**config.mk**
```make
export PLATFORM = ihp-sg13g2
export DESIGN_NAME = fifo_read_stream_adapter
export DESIGN_NICKNAME = d
export VERILOG_FILES = /design/src/rtl/fifo_read_stream_adapter.sv
export SDC_FILE = /design/constraint.sdc
export NUM_CORES = 1
export LEC_CHECK = 0
export BUFFER_PORTS_ARGS = -buffer_cell sg13g2_buf_4
export CORE_MARGIN = 22
export CORE_UTILIZATION = 40
export CTS_CLUSTER_SIZE = 4
export DETAILED_ROUTE_END_ITERATION = 8
export PLACE_DENSITY = 0.66
export SLEW_MARGIN = 15
export SYNTH_ARGS = -nofsm -noshare
export SYNTH_HDL_FRONTEND = slang
export SYNTH_SLANG_ARGS = --single-unit
```
**constraint.sdc**
```tcl
create_clock -name rd_clk -period 1.6 [get_ports rd_clk]
set_clock_uncertainty 0.2 [all_clocks]
set_input_delay 0.32 -clock rd_clk [delete_from_list [all_inputs] [get_ports rd_clk]]
set_output_delay 0.32 -clock rd_clk [all_outputs]
set_load 0.01 [all_outputs]
```
**src/rtl/fifo_read_stream_adapter.sv**
```systemverilog
// Read-domain drain for the async FIFO: turns rd_en/empty/registered data_out
// into a registered valid/ready stream via a 2-entry in-order skid buffer.
module fifo_read_stream_adapter #(
  parameter int DATA_WIDTH  = 8,
  parameter int COUNT_WIDTH = 16
) (
  input  logic                   rd_clk,
  input  logic                   rst,
  input  logic                   fifo_empty,
  input  logic [DATA_WIDTH-1:0]  fifo_data,
  output logic                   fifo_rd_en,
  output logic [DATA_WIDTH-1:0]  m_data,
  output logic                   m_valid,
  input  logic                   m_ready,
  output logic [COUNT_WIDTH-1:0] words_read
);

  localparam logic [COUNT_WIDTH-1:0] CNT_ONE = COUNT_WIDTH'(1);

  // m_data is the buffer head; second_q is the entry behind it.
  logic [1:0]            occ;
  logic [1:0]            occ_nxt;
  logic                  inflight;
  logic [DATA_WIDTH-1:0] second_q;
  logic                  pop;
  logic [2:0]            committed;

  assign pop = m_valid & m_ready;

  // Slots already spoken for after this edge: stored + returning - leaving.
  // pop implies occ >= 1, so this never goes negative.
  assign committed  = {1'b0, occ} + {2'b00, inflight} - {2'b00, pop};
  assign fifo_rd_en = !rst & !fifo_empty & (committed < 3'd2);

  always_comb begin
    occ_nxt = occ;
    case ({inflight, pop})
      2'b10:   occ_nxt = occ + 2'd1;
      2'b01:   occ_nxt = occ - 2'd1;
      default: occ_nxt = occ;
    endcase
  end

  always_ff @(posedge rd_clk) begin
    if (rst) begin
      occ        <= 2'd0;
      inflight   <= 1'b0;
      m_valid    <= 1'b0;
      m_data     <= '0;
      second_q   <= '0;
      words_read <= '0;
    end else begin
      // A read issued just before reset is dropped because inflight clears.
      inflight <= fifo_rd_en;
      occ      <= occ_nxt;
      m_valid  <= (occ_nxt != 2'd0);

      if (pop) begin
        if (occ == 2'd2)
          m_data <= second_q;
        else if (inflight)
          m_data <= fifo_data;
      end else if (inflight && occ == 2'd0) begin
        m_data <= fifo_data;
      end

      if (inflight && ((occ == 2'd1 && !pop) || (occ == 2'd2 && pop)))
        second_q <= fifo_data;

      if (pop)
        words_read <= words_read + CNT_ONE;
    end
  end

  a_no_overflow: assert property (@(posedge rd_clk) disable iff (rst)
    !(inflight && occ == 2'd2 && !pop));

  a_no_read_when_empty: assert property (@(posedge rd_clk) disable iff (rst)
    !(fifo_rd_en && fifo_empty));

endmodule

```
; After elaboration in Yosys (flattened, before gate mapping)
; Index checks and enable logic that the tools add are counted.
[word_totals]
reg_bits = 36
latch_bits = 0
ram_bits = 0
rom_bits = 0
out_inout_bits = 26
elab_cells = 37
mem_count = 0
[classes]
n_addsub = 5
n_mul = 0
div_mod_pow = 0
n_lt_le_gt_ge = 1
eq_ne = 5
shift = 0
mux = 5
bitwise = 3
reduce_logical = 12
[ops]
columns = operator, count
row1 = $mux 8, 4
row2 = $add 16x1->16 const B, 1
row3 = $eq 2x1->1 const B, 2
row4 = $eq 2x2->1 const B, 2
row5 = $logic_and 1x1->1, 4
row6 = $pmux 2 s2, 1
row7 = $reduce_bool 2->1, 2
row8 = $add 2x1->3, 1
row9 = $and 1x1->1, 3
row10 = $logic_not 1->1, 3
row11 = $lt 3x2->1 const B, 1
row12 = $ne 3x2->1 const B, 1
row13 = $sub 3x1->3, 1
row14 = $add 2x1->2 const B, 1
row15 = $logic_not 2->1, 1
row16 = $reduce_and 2->1, 1
row17 = $sub 2x1->2 const B, 1
row18 = $logic_or 1x1->1, 1

; Logic depth before layout (Yosys ltp)
; Gate-level depths: netlist of run 1.
[depth]
ltp_word = 5
depth_mapped = 7
mapped_depth_nobuf = 4

; Least setup slack after synthesis of run 1
; No wires, ideal clock.
[synth_timing]
path_type = input port to output port
start = in m_ready
end = out fifo_rd_en
arrival_ns = 0.860
t_required_ns = 1.080
setup_slack_ns = 0.220
cell_stages = 5
path_buffers = 1
path_cell_list = and2_1 -> buf_1 -> o21ai_1 -> and2_1 -> nor4_1
[synth_between]
elab_chain_len = 4
[synth_rtl]
columns = element, line_no
row1 = "start, declared", 14  ; input logic m_ready,
row2 = $and 1x1->1, 28  ; assign pop = m_valid & m_ready;
row3 = $sub 3x1->3, 32  ; assign committed = {1'b0, occ} + {2'b00, inflight} - {2'b00, pop};
row4 = $lt 3x2->1, 33  ; assign fifo_rd_en = !rst & !fifo_empty & (committed < 3'd2);
row5 = $and 1x1->1, 33
row6 = "end, declared", 11  ; output logic fifo_rd_en,
; No other way between the ends.

; Final worst setup path of run 1
[layout_timing]
start = reg occ[1]
end = out fifo_rd_en
[layout_between]
elab_chain_len = 4
[layout_rtl]
columns = element, line_no
row1 = "start, declared", 21  ; logic [1:0] occ;
row2 = "start signal, assigned", 55  ; occ <= occ_nxt;
row3 = $add 2x1->3, 32
row4 = $sub 3x1->3, 32
row5 = $lt 3x2->1, 33
row6 = $and 1x1->1, 33
; No other way between the ends.

==> out/qor.yml, run 1 <==
die:
  start_util: 0.4143
  die_h_um: 137.5
  io_pins: 38
  die_w_um: 137.5
  design.die.area_um2: 18920
  rows: 24
  taps: 0
  coreArea_um2: 8448
synthesis:
  synth.distinct_cells: 26
  synth_compound_area_frac: 0.1166
  ys_seq_area_frac: 0.5039
  postSynthCellCount: 204
  synth_xor_area_frac: 0.05806
  ys_seq_elements: 36
  ys.warnings.count: 1
  synth.avg_cell_area_um2: 17.16
  netlist_area_um2: 3500
  yosys.area_share.simple: 0.2053
  synth_comb_area_leader: "simple AND/OR/NAND/NOR gates"
  synthMuxAreaShare: 0.06221
route:
  first_pass_iters: 4
  route.metal4.wl_um: 168
  wl_per_cell_um: 21.36
  ant_nets: 0
  routed-wl-metal3_um: 2865
  drc: 0
  drtIter0Drc: 72
  routed_via_density: 5.497
  wl_metal2_um: 3204
  vias: 1605
  drt_wl_total_um: 6237
global_routing:
  grt_pass1_vias: 1634
  grt_start_max_net_pins: 9
  grt_pass1_wl_um: 10060
  track_usage: 0.04847
  grt_overflow: 0
  antenna_found_initial: 0
clock_network:
  cts_tree: "built"
  numClockSinks: 36
  cts_buffer_depth: 2
  clk_pin_slew_ns: 0.04
  insertion_delay_ns: 0.22
  cts_root_buf: "buf_4"
  numCtsBuffers: 9
  cts_max_level: 3
critical_path:
  worst_ep_arrival_time_ns: 0.97
  startpoint_type: "flip-flop"
  crit_path_end_kind: "output port"
  cp.required_ns: 1.08
  cp_max_fo: 7
  crit_type: "flip-flop to output port"
place:
  place_congestion: 0.4943
  io_buffers: 37
  place_ws_ns: 0.09436
  postPlaceCellArea_um2: 4251
  dp_hpwl_um: 4873
timing:
  fmax_ghz: 0.6710
  report.final.slew_viol_count: 0
  whs_ns: 0.03652
  drv_fanout: 0
  min_period_ns: 1.490
  worst_pin_slew_ns: 0.4894
  period_share: 0.9314
  rsz0062_at_grt: "no"
  setup_viol: 0
  layout_setup_ws_ns: 0.1097
  hold_viol: 0
  relSlewSlack: 0.8048
  fin_tns_setup_ns: 0
final_layout:
  fill_cells: 499
  final_util: 0.5251
  finalNetCount: 302
  stdcell_area_um2: 4436
  area_growth_syn_to_layout_pct: 26.75
  antenna_cells: 0
  layout_commonest_cell: "buf_4"
  layout_common_cells: "46 x buf_4, 36 x tiehi, 34 x dfrbpq_1"
  drive_gt1_frac: 0.1781
power_and_ir_drop:
  internal-power_uw: 1778
  p_comb_frac: 0.203
  p_sw_uw: 488.9
  p_sw_frac: 0.2157
  clkPwrFrac: 0.188
  ir_worst_vdd_v: 0.003551
  seqPwrFrac: 0.609
  powerDensity_nw_per_um2: 511.0
  cellLeakagePower_uw: 0.2700
run_status:
  status: "finished, final reports clean"
worst_hold_path:
  hold_class: "input pin to flip-flop"
flow_run:
  maxCapViolations: 0
==> area by class of cell <==
type / instances / area (um^2) / share of cell area
repair buffers: 56 / 676.8 / 0.1526
inverters: 3 / 16.33 / 0.003681
clock inverters: 4 / 21.77 / 0.004908
flip-flops and latches: 36 / 1767 / 0.3984
multi-input cells: 148 / 1562 / 0.3521
clock buffers: 9 / 130.6 / 0.02945
tie cells: 36 / 261.3 / 0.05890
==> per-stage QoR <==
stage	total power, uW	cells
detailed placement	1842	277
global route	2382	292
finish	2267	292
floorplan	1720	239
global placement	1840	277
CTS	2279	290
==> Yosys cell counts <==
cell type | n | area share
a21oi_1 | 21 | 0.054
and2_1 | 2 | 0.0052
and4_1 | 2 | 0.0083
buf_1 | 8 | 0.017
buf_2 | 5 | 0.013
buf_4 | 1 | 0.0041
buf_8 | 2 | 0.013
dfrbpq_1 | 36 | 0.50
inv_1 | 3 | 0.0047
mux2_1 | 12 | 0.062
nand2_1 | 6 | 0.012
nand2b_1 | 3 | 0.0078
nand3_1 | 20 | 0.052
nand3b_1 | 1 | 0.0036
nand4_1 | 6 | 0.019
nor2_1 | 15 | 0.031
nor2b_1 | 11 | 0.029
nor3_1 | 1 | 0.0026
nor4_1 | 3 | 0.0093
nor4_2 | 1 | 0.0062
o21ai_1 | 24 | 0.062
or2_1 | 2 | 0.0052
or3_1 | 4 | 0.015
tiehi | 1 | 0.0021
xnor2_1 | 9 | 0.037
xor2_1 | 5 | 0.021
==> cell families after synthesis <==
logic type / Yosys count
and+or+nand+nor: 77
AOI/OAI and AO/OA: 45
DFF: 36
buffers and inverters: 19
xor gates and xnor gates: 14
muxes: 12
other: 1
==> critical path, stage by stage (launching register included) <==
cell and delay [ns]:
dfrbpq_1 0.25, or2_1 0.12, nor3_1 0.04, nand2b_1 0.11
nor4_2 0.10, buf_4 0.13
==> per-layer routing <==
metal   GRT usage  up-vias  part of all wire
Metal2     0.1252      690              0.51
Metal5          0        -                 0
Metal1          -      877                 -
Metal3    0.07496       38              0.46
Metal4          0        0             0.027
==> power groups by stage <==
stage | registers (uW) | clock network (uW) | logic (uW)
floorplan | 1390 | 0 | 332
global placement | 1390 | 0 | 445
detailed placement | 1400 | 0 | 446
CTS | 1380 | 449 | 449
global route | 1390 | 486 | 510
finish | 1380 | 426 | 461
==> flip-flops by register name, indices dropped and copies added (netlist names) <==
name	cells
inflight	1
words_read	16
m_valid	1
m_data	8
second_q	8
occ	2
==> path summary, 6_finish.rpt <==
path | from | to | slack, ns | cells past startpoint
worst min-delay path | fifo_empty | inflight$_SDFF_PP0_ | 0.04 | 2
worst max register to register | m_valid$_SDFF_PP0_ | words_read[12]$_SDFFE_PP0P_ | 0.19 | 6
worst min register to register | second_q[1]$_SDFFE_PP0P_ | second_q[1]$_SDFFE_PP0P_ | 0.11 | 2
worst max-delay path | occ[1]$_SDFF_PP0_ | fifo_rd_en | 0.11 | 5
==> what timing repair did <==
| action | CTS | global route |
|---|---|---|
| resized for setup | 0 | 4 |
| endpoints found under the setup margin | 0 | 1 |
| setup buffers | 0 | 2 |
| hold buffers | 0 | 0 |
Power figures use the tool's default switching activity.
==> run 2, diff against run 1 <==
- clock period: 1.6 -> 1.8 ns (I/O delays scaled with it)
==> run 2 against run 1 <==
Non-clock buffer count decreased by 5. Count of clock-buffer cells in the layout stayed put. Core utilization fell by 0.58 points. Register-to-register slack improved by 0.19 ns. Routed wire length is 3.7% lower. Sequential cell count did not move. Power fell by 12%. Worst hold slack improved by 0.032 ns. Final area decreased by 1.1%. Largest power group unchanged.
==> out/qor.yml, run 2 (synthesis gave the netlist of run 1 again) <==
critical_path:
  cp_cell_sequence: "nand2_2 > o21ai_1 > nand2b_1 > nor4_1 > buf_4"
  crit_family: "simple AND/OR/NAND/NOR gates"
  regToRegEndpoint: "words_read[12]$_SDFFE_PP0P_"
  r2r-start: "m_valid$_SDFF_PP0_"
  crit_path_end_kind: "output port"
  crit_buf_inv: 1  # unchanged
  worst_ep_arrival_time_ns: 1.04  # +0.07 ns
  cp_slowest_cell: "dfrbpq_1"
  crit_type: "flip-flop to output port"
  reg2regPathDepth: 5  # -1
  cpPeakStageDelay_ns: 0.24  # about the same
  r2r_setup_slack_ns: 0.38  # +0.19 ns
  startpoint_type: "flip-flop"
  cp.required_ns: 1.24  # +0.16 ns
  cp_max_fo: 6  # -1
clock_network:
  cts_max_level: 3  # unchanged
  clk_pin_slew_ns: 0.05  # about the same
  cts_tree: "built"
  cts_root_buf: "buf_4"
  holdBufCountCts: 0  # unchanged
  insertion_delay_ns: 0.23  # about the same
  numClockSinks: 36  # unchanged
  cts_buffer_depth: 2  # unchanged
  numCtsBuffers: 9  # unchanged
route:
  ant_nets: 0  # unchanged
  wl_per_cell_um: 20.92  # -2.0%
  routed_via_density: 5.408  # -1.6%
  first_pass_iters: 4  # unchanged
  drtIter0Drc: 81  # +13%
  drc: 0  # unchanged
  vias: 1552  # -3.3%
  drt_wl_total_um: 6005  # -3.7%
power_and_ir_drop:
  powerDensity_nw_per_um2: 455.8  # -11%
  p_total_uw: 2000  # -12%
  cellLeakagePower_uw: 0.2752  # +1.9%
  ir_worst_vdd_v: 0.004681  # +32%
die:
  io_pins: 38  # unchanged
  start_util: 0.4143  # unchanged
  taps: 0  # unchanged
  die_h_um: 137.5  # unchanged
  design.die.area_um2: 18920  # unchanged
  die_w_um: 137.5  # unchanged
  rows: 24  # unchanged
  coreArea_um2: 8448  # unchanged
global_routing:
  grt_start_max_net_pins: 9  # unchanged
  grt_pass1_wl_um: 9799  # -2.6%
  grt_pass1_vias: 1687  # +3.2%
  antenna_found_initial: 0  # unchanged
  track_usage: 0.04594  # -0.002526
  grt_overflow: 0  # unchanged
timing:
  fmax_ghz: 0.6246
  hold_viol: 0  # unchanged
  period_share: 0.8895
  worst_pin_slew_ns: 0.4968  # +0.007423 ns
  layout_setup_ws_ns: 0.1989  # +0.08919 ns
  relSlewSlack: 0.8019  # -0.002961
  rsz0062_at_grt: "no"
  report.final.slew_viol_count: 0  # unchanged
  fin_tns_setup_ns: 0  # unchanged
  drv_fanout: 0  # unchanged
  setup_viol: 0  # unchanged
  min_period_ns: 1.601
place:
  io_buffers: 37  # unchanged
  postPlaceCellArea_um2: 4228  # -0.55%
  place_congestion: 0.4942  # about the same
  dp_hpwl_um: 4679  # -4.0%
  place_ws_ns: 0.1954  # +0.1011 ns
final_layout:
  layout_common_cells: "46 x buf_4, 36 x tiehi, 35 x dfrbpq_1"
  drive_gt1_frac: 0.1742  # -0.003866
  fill_cells: 495  # -0.80%
  regMostFlops: "words_read"
  stdcell_area_um2: 4387  # -1.1%
  finalNetCount: 297  # -1.7%
  layout.area.seq_um2: 1765  # -0.10%
  final_util: 0.5193  # -0.005799
  antenna_cells: 0  # unchanged
  top_regs: "words_read (16), m_data (8), second_q (8)"
  area_growth_syn_to_layout_pct: 25.35
  layout_commonest_cell: "buf_4"
  multi_input_area_um2: 1551  # -0.70%
  largest_reg_flops: 16  # unchanged
flow_run:
  maxCapViolations: 0  # unchanged
worst_hold_path:
  hold_class: "input pin to flip-flop"
  holdPathStages: 2  # unchanged
  holdPathEnd: "inflight$_SDFF_PP0_"
  hp-start: "fifo_empty"
run_status:
  status: "finished, final reports clean"
[run 2: cell count changes in the layout (fill, tap and decap cells not counted)]
cell	previous run	this run
buf_1	18	13
dfrbpq_1	34	35
dfrbpq_2	2	1
nor4_1	2	3
nor4_2	2	1
[run 2: worst max-delay path by stage]
stage	startpoint	end	slack, ns	cells after the start
floorplan	m_ready	fifo_rd_en	0.34	5
global placement	m_ready	words_read[12]$_SDFFE_PP0P_	0.21	6
detailed placement	m_ready	fifo_rd_en	0.20	6
CTS	occ[0]$_SDFF_PP0_	fifo_rd_en	0.12	6
global route	m_valid$_SDFF_PP0_	fifo_rd_en	0.02	5
finish	m_valid$_SDFF_PP0_	fifo_rd_en	0.20	5
[run 2: layer usage]
layer	vias up	routed length, um	part of all wire	GRT usage
Metal1	867	-	-	-
Metal2	667	3167	0.53	0.1120
Metal3	18	2758	0.46	0.07606
Metal4	0	79	0.013	0
Metal5	-	0	0	0
[run 2: cell type report]
type                            count  share of cell area
Multi-Input combinational cell    148              0.3536
Timing Repair Buffer               51              0.1460
Sequential cell                    36              0.4024
Inverter                            3            0.003722
Tie cell                           36             0.05955
Clock buffer                        9             0.02978
Clock inverter                      4            0.004963
[run 2: per-stage QoR]
step	hold WS (ns)	cells
after floorplan	0.08533	239
after global placement	0.09885	274
after detailed placement	0.1030	274
after CTS	0.05599	287
after global routing	0.04863	287
final	0.06824	287
[run 2: power breakdown]
part	total, uW	internal [uW]	switching (uW)
Combinational	392	197	196
Sequential	1230	1190	46.4
Clock	374	190	184
[run 2: timing repair]
item	in CTS	in global routing
resized for setup	0	3
setup endpoints to repair	0	1
setup buffers	0	0
==> run 3, diff against run 2 <==
- CELL_PAD_IN_SITES_DETAIL_PLACEMENT: unset -> 1
- CELL_PAD_IN_SITES_GLOBAL_PLACEMENT: unset -> 1
- PLACE_DENSITY: 0.66 -> 0.79
==> run 3 against run 2 <==
Core utilization is 0.064 points higher. Critical endpoint unchanged. Non-clock buffer count is 1 higher. Sequential cell count stayed put. Highest routed layer unchanged. Via count is 1.1% lower. Sequential share of layout area is 0.091 points lower. Clock power is 2% higher. Final area is 0.12% higher. Worst hold slack better by 0.0093 ns. Combinational power is 4% higher.
==> out/qor.yml, run 3 (synthesis gave the netlist of run 1 again) <==
critical_path:
  worst_ep_arrival_time_ns: 1.11  # +0.07 ns
  cp_max_fo: 6  # unchanged
  crit_family: "simple AND/OR/NAND/NOR gates"
  crit_buf_inv: 1  # unchanged
  cpPeakStageDelay_ns: 0.24  # about the same
  crit_path_end_kind: "output port"
  cpMostUsedCell: "and2_1"
  cp_slowest_cell: "dfrbpq_1"
  startpoint_type: "flip-flop"
  cp.required_ns: 1.24  # about the same
  cp_cell_sequence: "and2_1 > o21ai_1 > and2_1 > nor4_1 > buf_4"
  crit_type: "flip-flop to output port"
final_layout:
  layout_common_cells: "46 x buf_4, 36 x dfrbpq_1, 36 x tiehi"
  final_util: 0.5200  # +0.0006440
  multi_input_area_um2: 1551  # unchanged
  fill_cells: 582  # +18%
  drive_gt1_frac: 0.1701  # -0.004077
  area_growth_syn_to_layout_pct: 25.51
  finalNetCount: 298  # +0.34%
  layout_commonest_cell: "buf_4"
  top_regs: "words_read (16), m_data (8), second_q (8)"
  regMostFlops: "words_read"
  stdcell_area_um2: 4393  # +0.12%
  largest_reg_flops: 16  # unchanged
  antenna_cells: 0  # unchanged
  layout.area.seq_um2: 1764  # -0.10%
clock_network:
  clk_pin_slew_ns: 0.04  # about the same
  cts_buffer_depth: 2  # unchanged
  numCtsBuffers: 9  # unchanged
  holdBufCountCts: 0  # unchanged
  insertion_delay_ns: 0.23  # about the same
  cts_max_level: 3  # unchanged
  cts_tree: "built"
  numClockSinks: 36  # unchanged
  cts_root_buf: "buf_4"
  cts_setup_buffers: 0  # unchanged
  ctsResizeCount: 0  # unchanged
place:
  dp_hpwl_um: 5255  # +12%
  postPlaceCellArea_um2: 4237  # +0.21%
  io_buffers: 37  # unchanged
  place_congestion: 0.5080  # +2.8%
route:
  ant_nets: 0  # unchanged
  vias: 1535  # -1.1%
  first_pass_iters: 3  # -1
  route.metal4.wl_um: 16  # -80%
  routed_via_density: 5.330  # -1.4%
  wl_per_cell_um: 23.17  # +11%
  wl_metal2_um: 3753  # +19%
  routed.top_layer: "Metal4"
  routed-wl-metal3_um: 2905  # +5.3%
  drt_wl_total_um: 6674  # +11%
  drtIter0Drc: 61  # -25%
  drc: 0  # unchanged
power_and_ir_drop:
  p_total_uw: 2015  # +0.76%
  cellLeakagePower_uw: 0.2476  # -10%
  powerDensity_nw_per_um2: 458.8  # +0.64%
  ir_worst_vdd_v: 0.004740  # +1.3%
timing:
  fin_tns_setup_ns: 0  # unchanged
  period_share: 0.9265  # +0.03701
  whs_ns: 0.07756  # +0.009324 ns
  min_period_ns: 1.668  # +0.06662 ns
  report.final.slew_viol_count: 0  # unchanged
  drv_fanout: 0  # unchanged
  fmax_ghz: 0.5996  # -4.0%
  hold_viol: 0  # unchanged
  relSlewSlack: 0.7980  # -0.003868
  setup_viol: 0  # unchanged
  rsz0062_at_grt: "no"
  worst_pin_slew_ns: 0.5065  # +0.009700 ns
die:
  io_pins: 38  # unchanged
  start_util: 0.4143  # unchanged
  rows: 24  # unchanged
  die_h_um: 137.5  # unchanged
  design.die.area_um2: 18920  # unchanged
  coreArea_um2: 8448  # unchanged
  taps: 0  # unchanged
  die_w_um: 137.5  # unchanged
global_routing:
  grt_overflow: 0  # unchanged
  track_usage: 0.05120  # +0.005262
  grt_pass1_vias: 1745  # +3.4%
  antenna_found_initial: 0  # unchanged
  grt_start_max_net_pins: 9  # unchanged
  grt_pass1_wl_um: 10820  # +10%
run_status:
  status: "finished, final reports clean"
flow_run:
  maxCapViolations: 0  # unchanged
worst_hold_path:
  hold_class: "input pin to flip-flop"
[run 3: layer usage]
layer | up-vias | track usage
Metal2 | 661 | 0.1330
Metal5 | - | 0
Metal4 | 0 | 0
Metal1 | 868 | -
Metal3 | 6 | 0.07863
[run 3: report_power, final]
part | switching [uW] | internal (uW)
registers | 41.3 | 1190
logic | 211 | 195
clock network | 192 | 190
total | 445 | 1570
[run 3: final timing paths]
check                                start  cells after the start  slack (ns)                       end
hold / removal                  fifo_empty                      2        0.08       inflight$_SDFF_PP0_
setup reg to reg        m_valid$_SDFF_PP0_                      5        0.41    m_data[4]$_SDFFE_PP0P_
hold reg to reg   second_q[6]$_SDFFE_PP0P_                      2        0.12  second_q[6]$_SDFFE_PP0P_
setup / recovery        m_valid$_SDFF_PP0_                      5        0.13                fifo_rd_en
[run 3: area by class of cell]
cell class / count / area share
Clock inverter: 4 / 0.004957
Tie cell: 36 / 0.05948
Multi-Input combinational cell: 148 / 0.3532
Inverter: 3 / 0.003717
Timing Repair Buffer: 52 / 0.1475
Clock buffer: 9 / 0.02974
Sequential cell: 36 / 0.4015
[run 3: stage by stage]
step                      cells  setup slack, ns
after floorplan             239           0.3396
after global placement      275           0.1839
after detailed placement    275           0.1409
after CTS                   288          0.07440
after global routing        288          0.03128
final                       288           0.1323
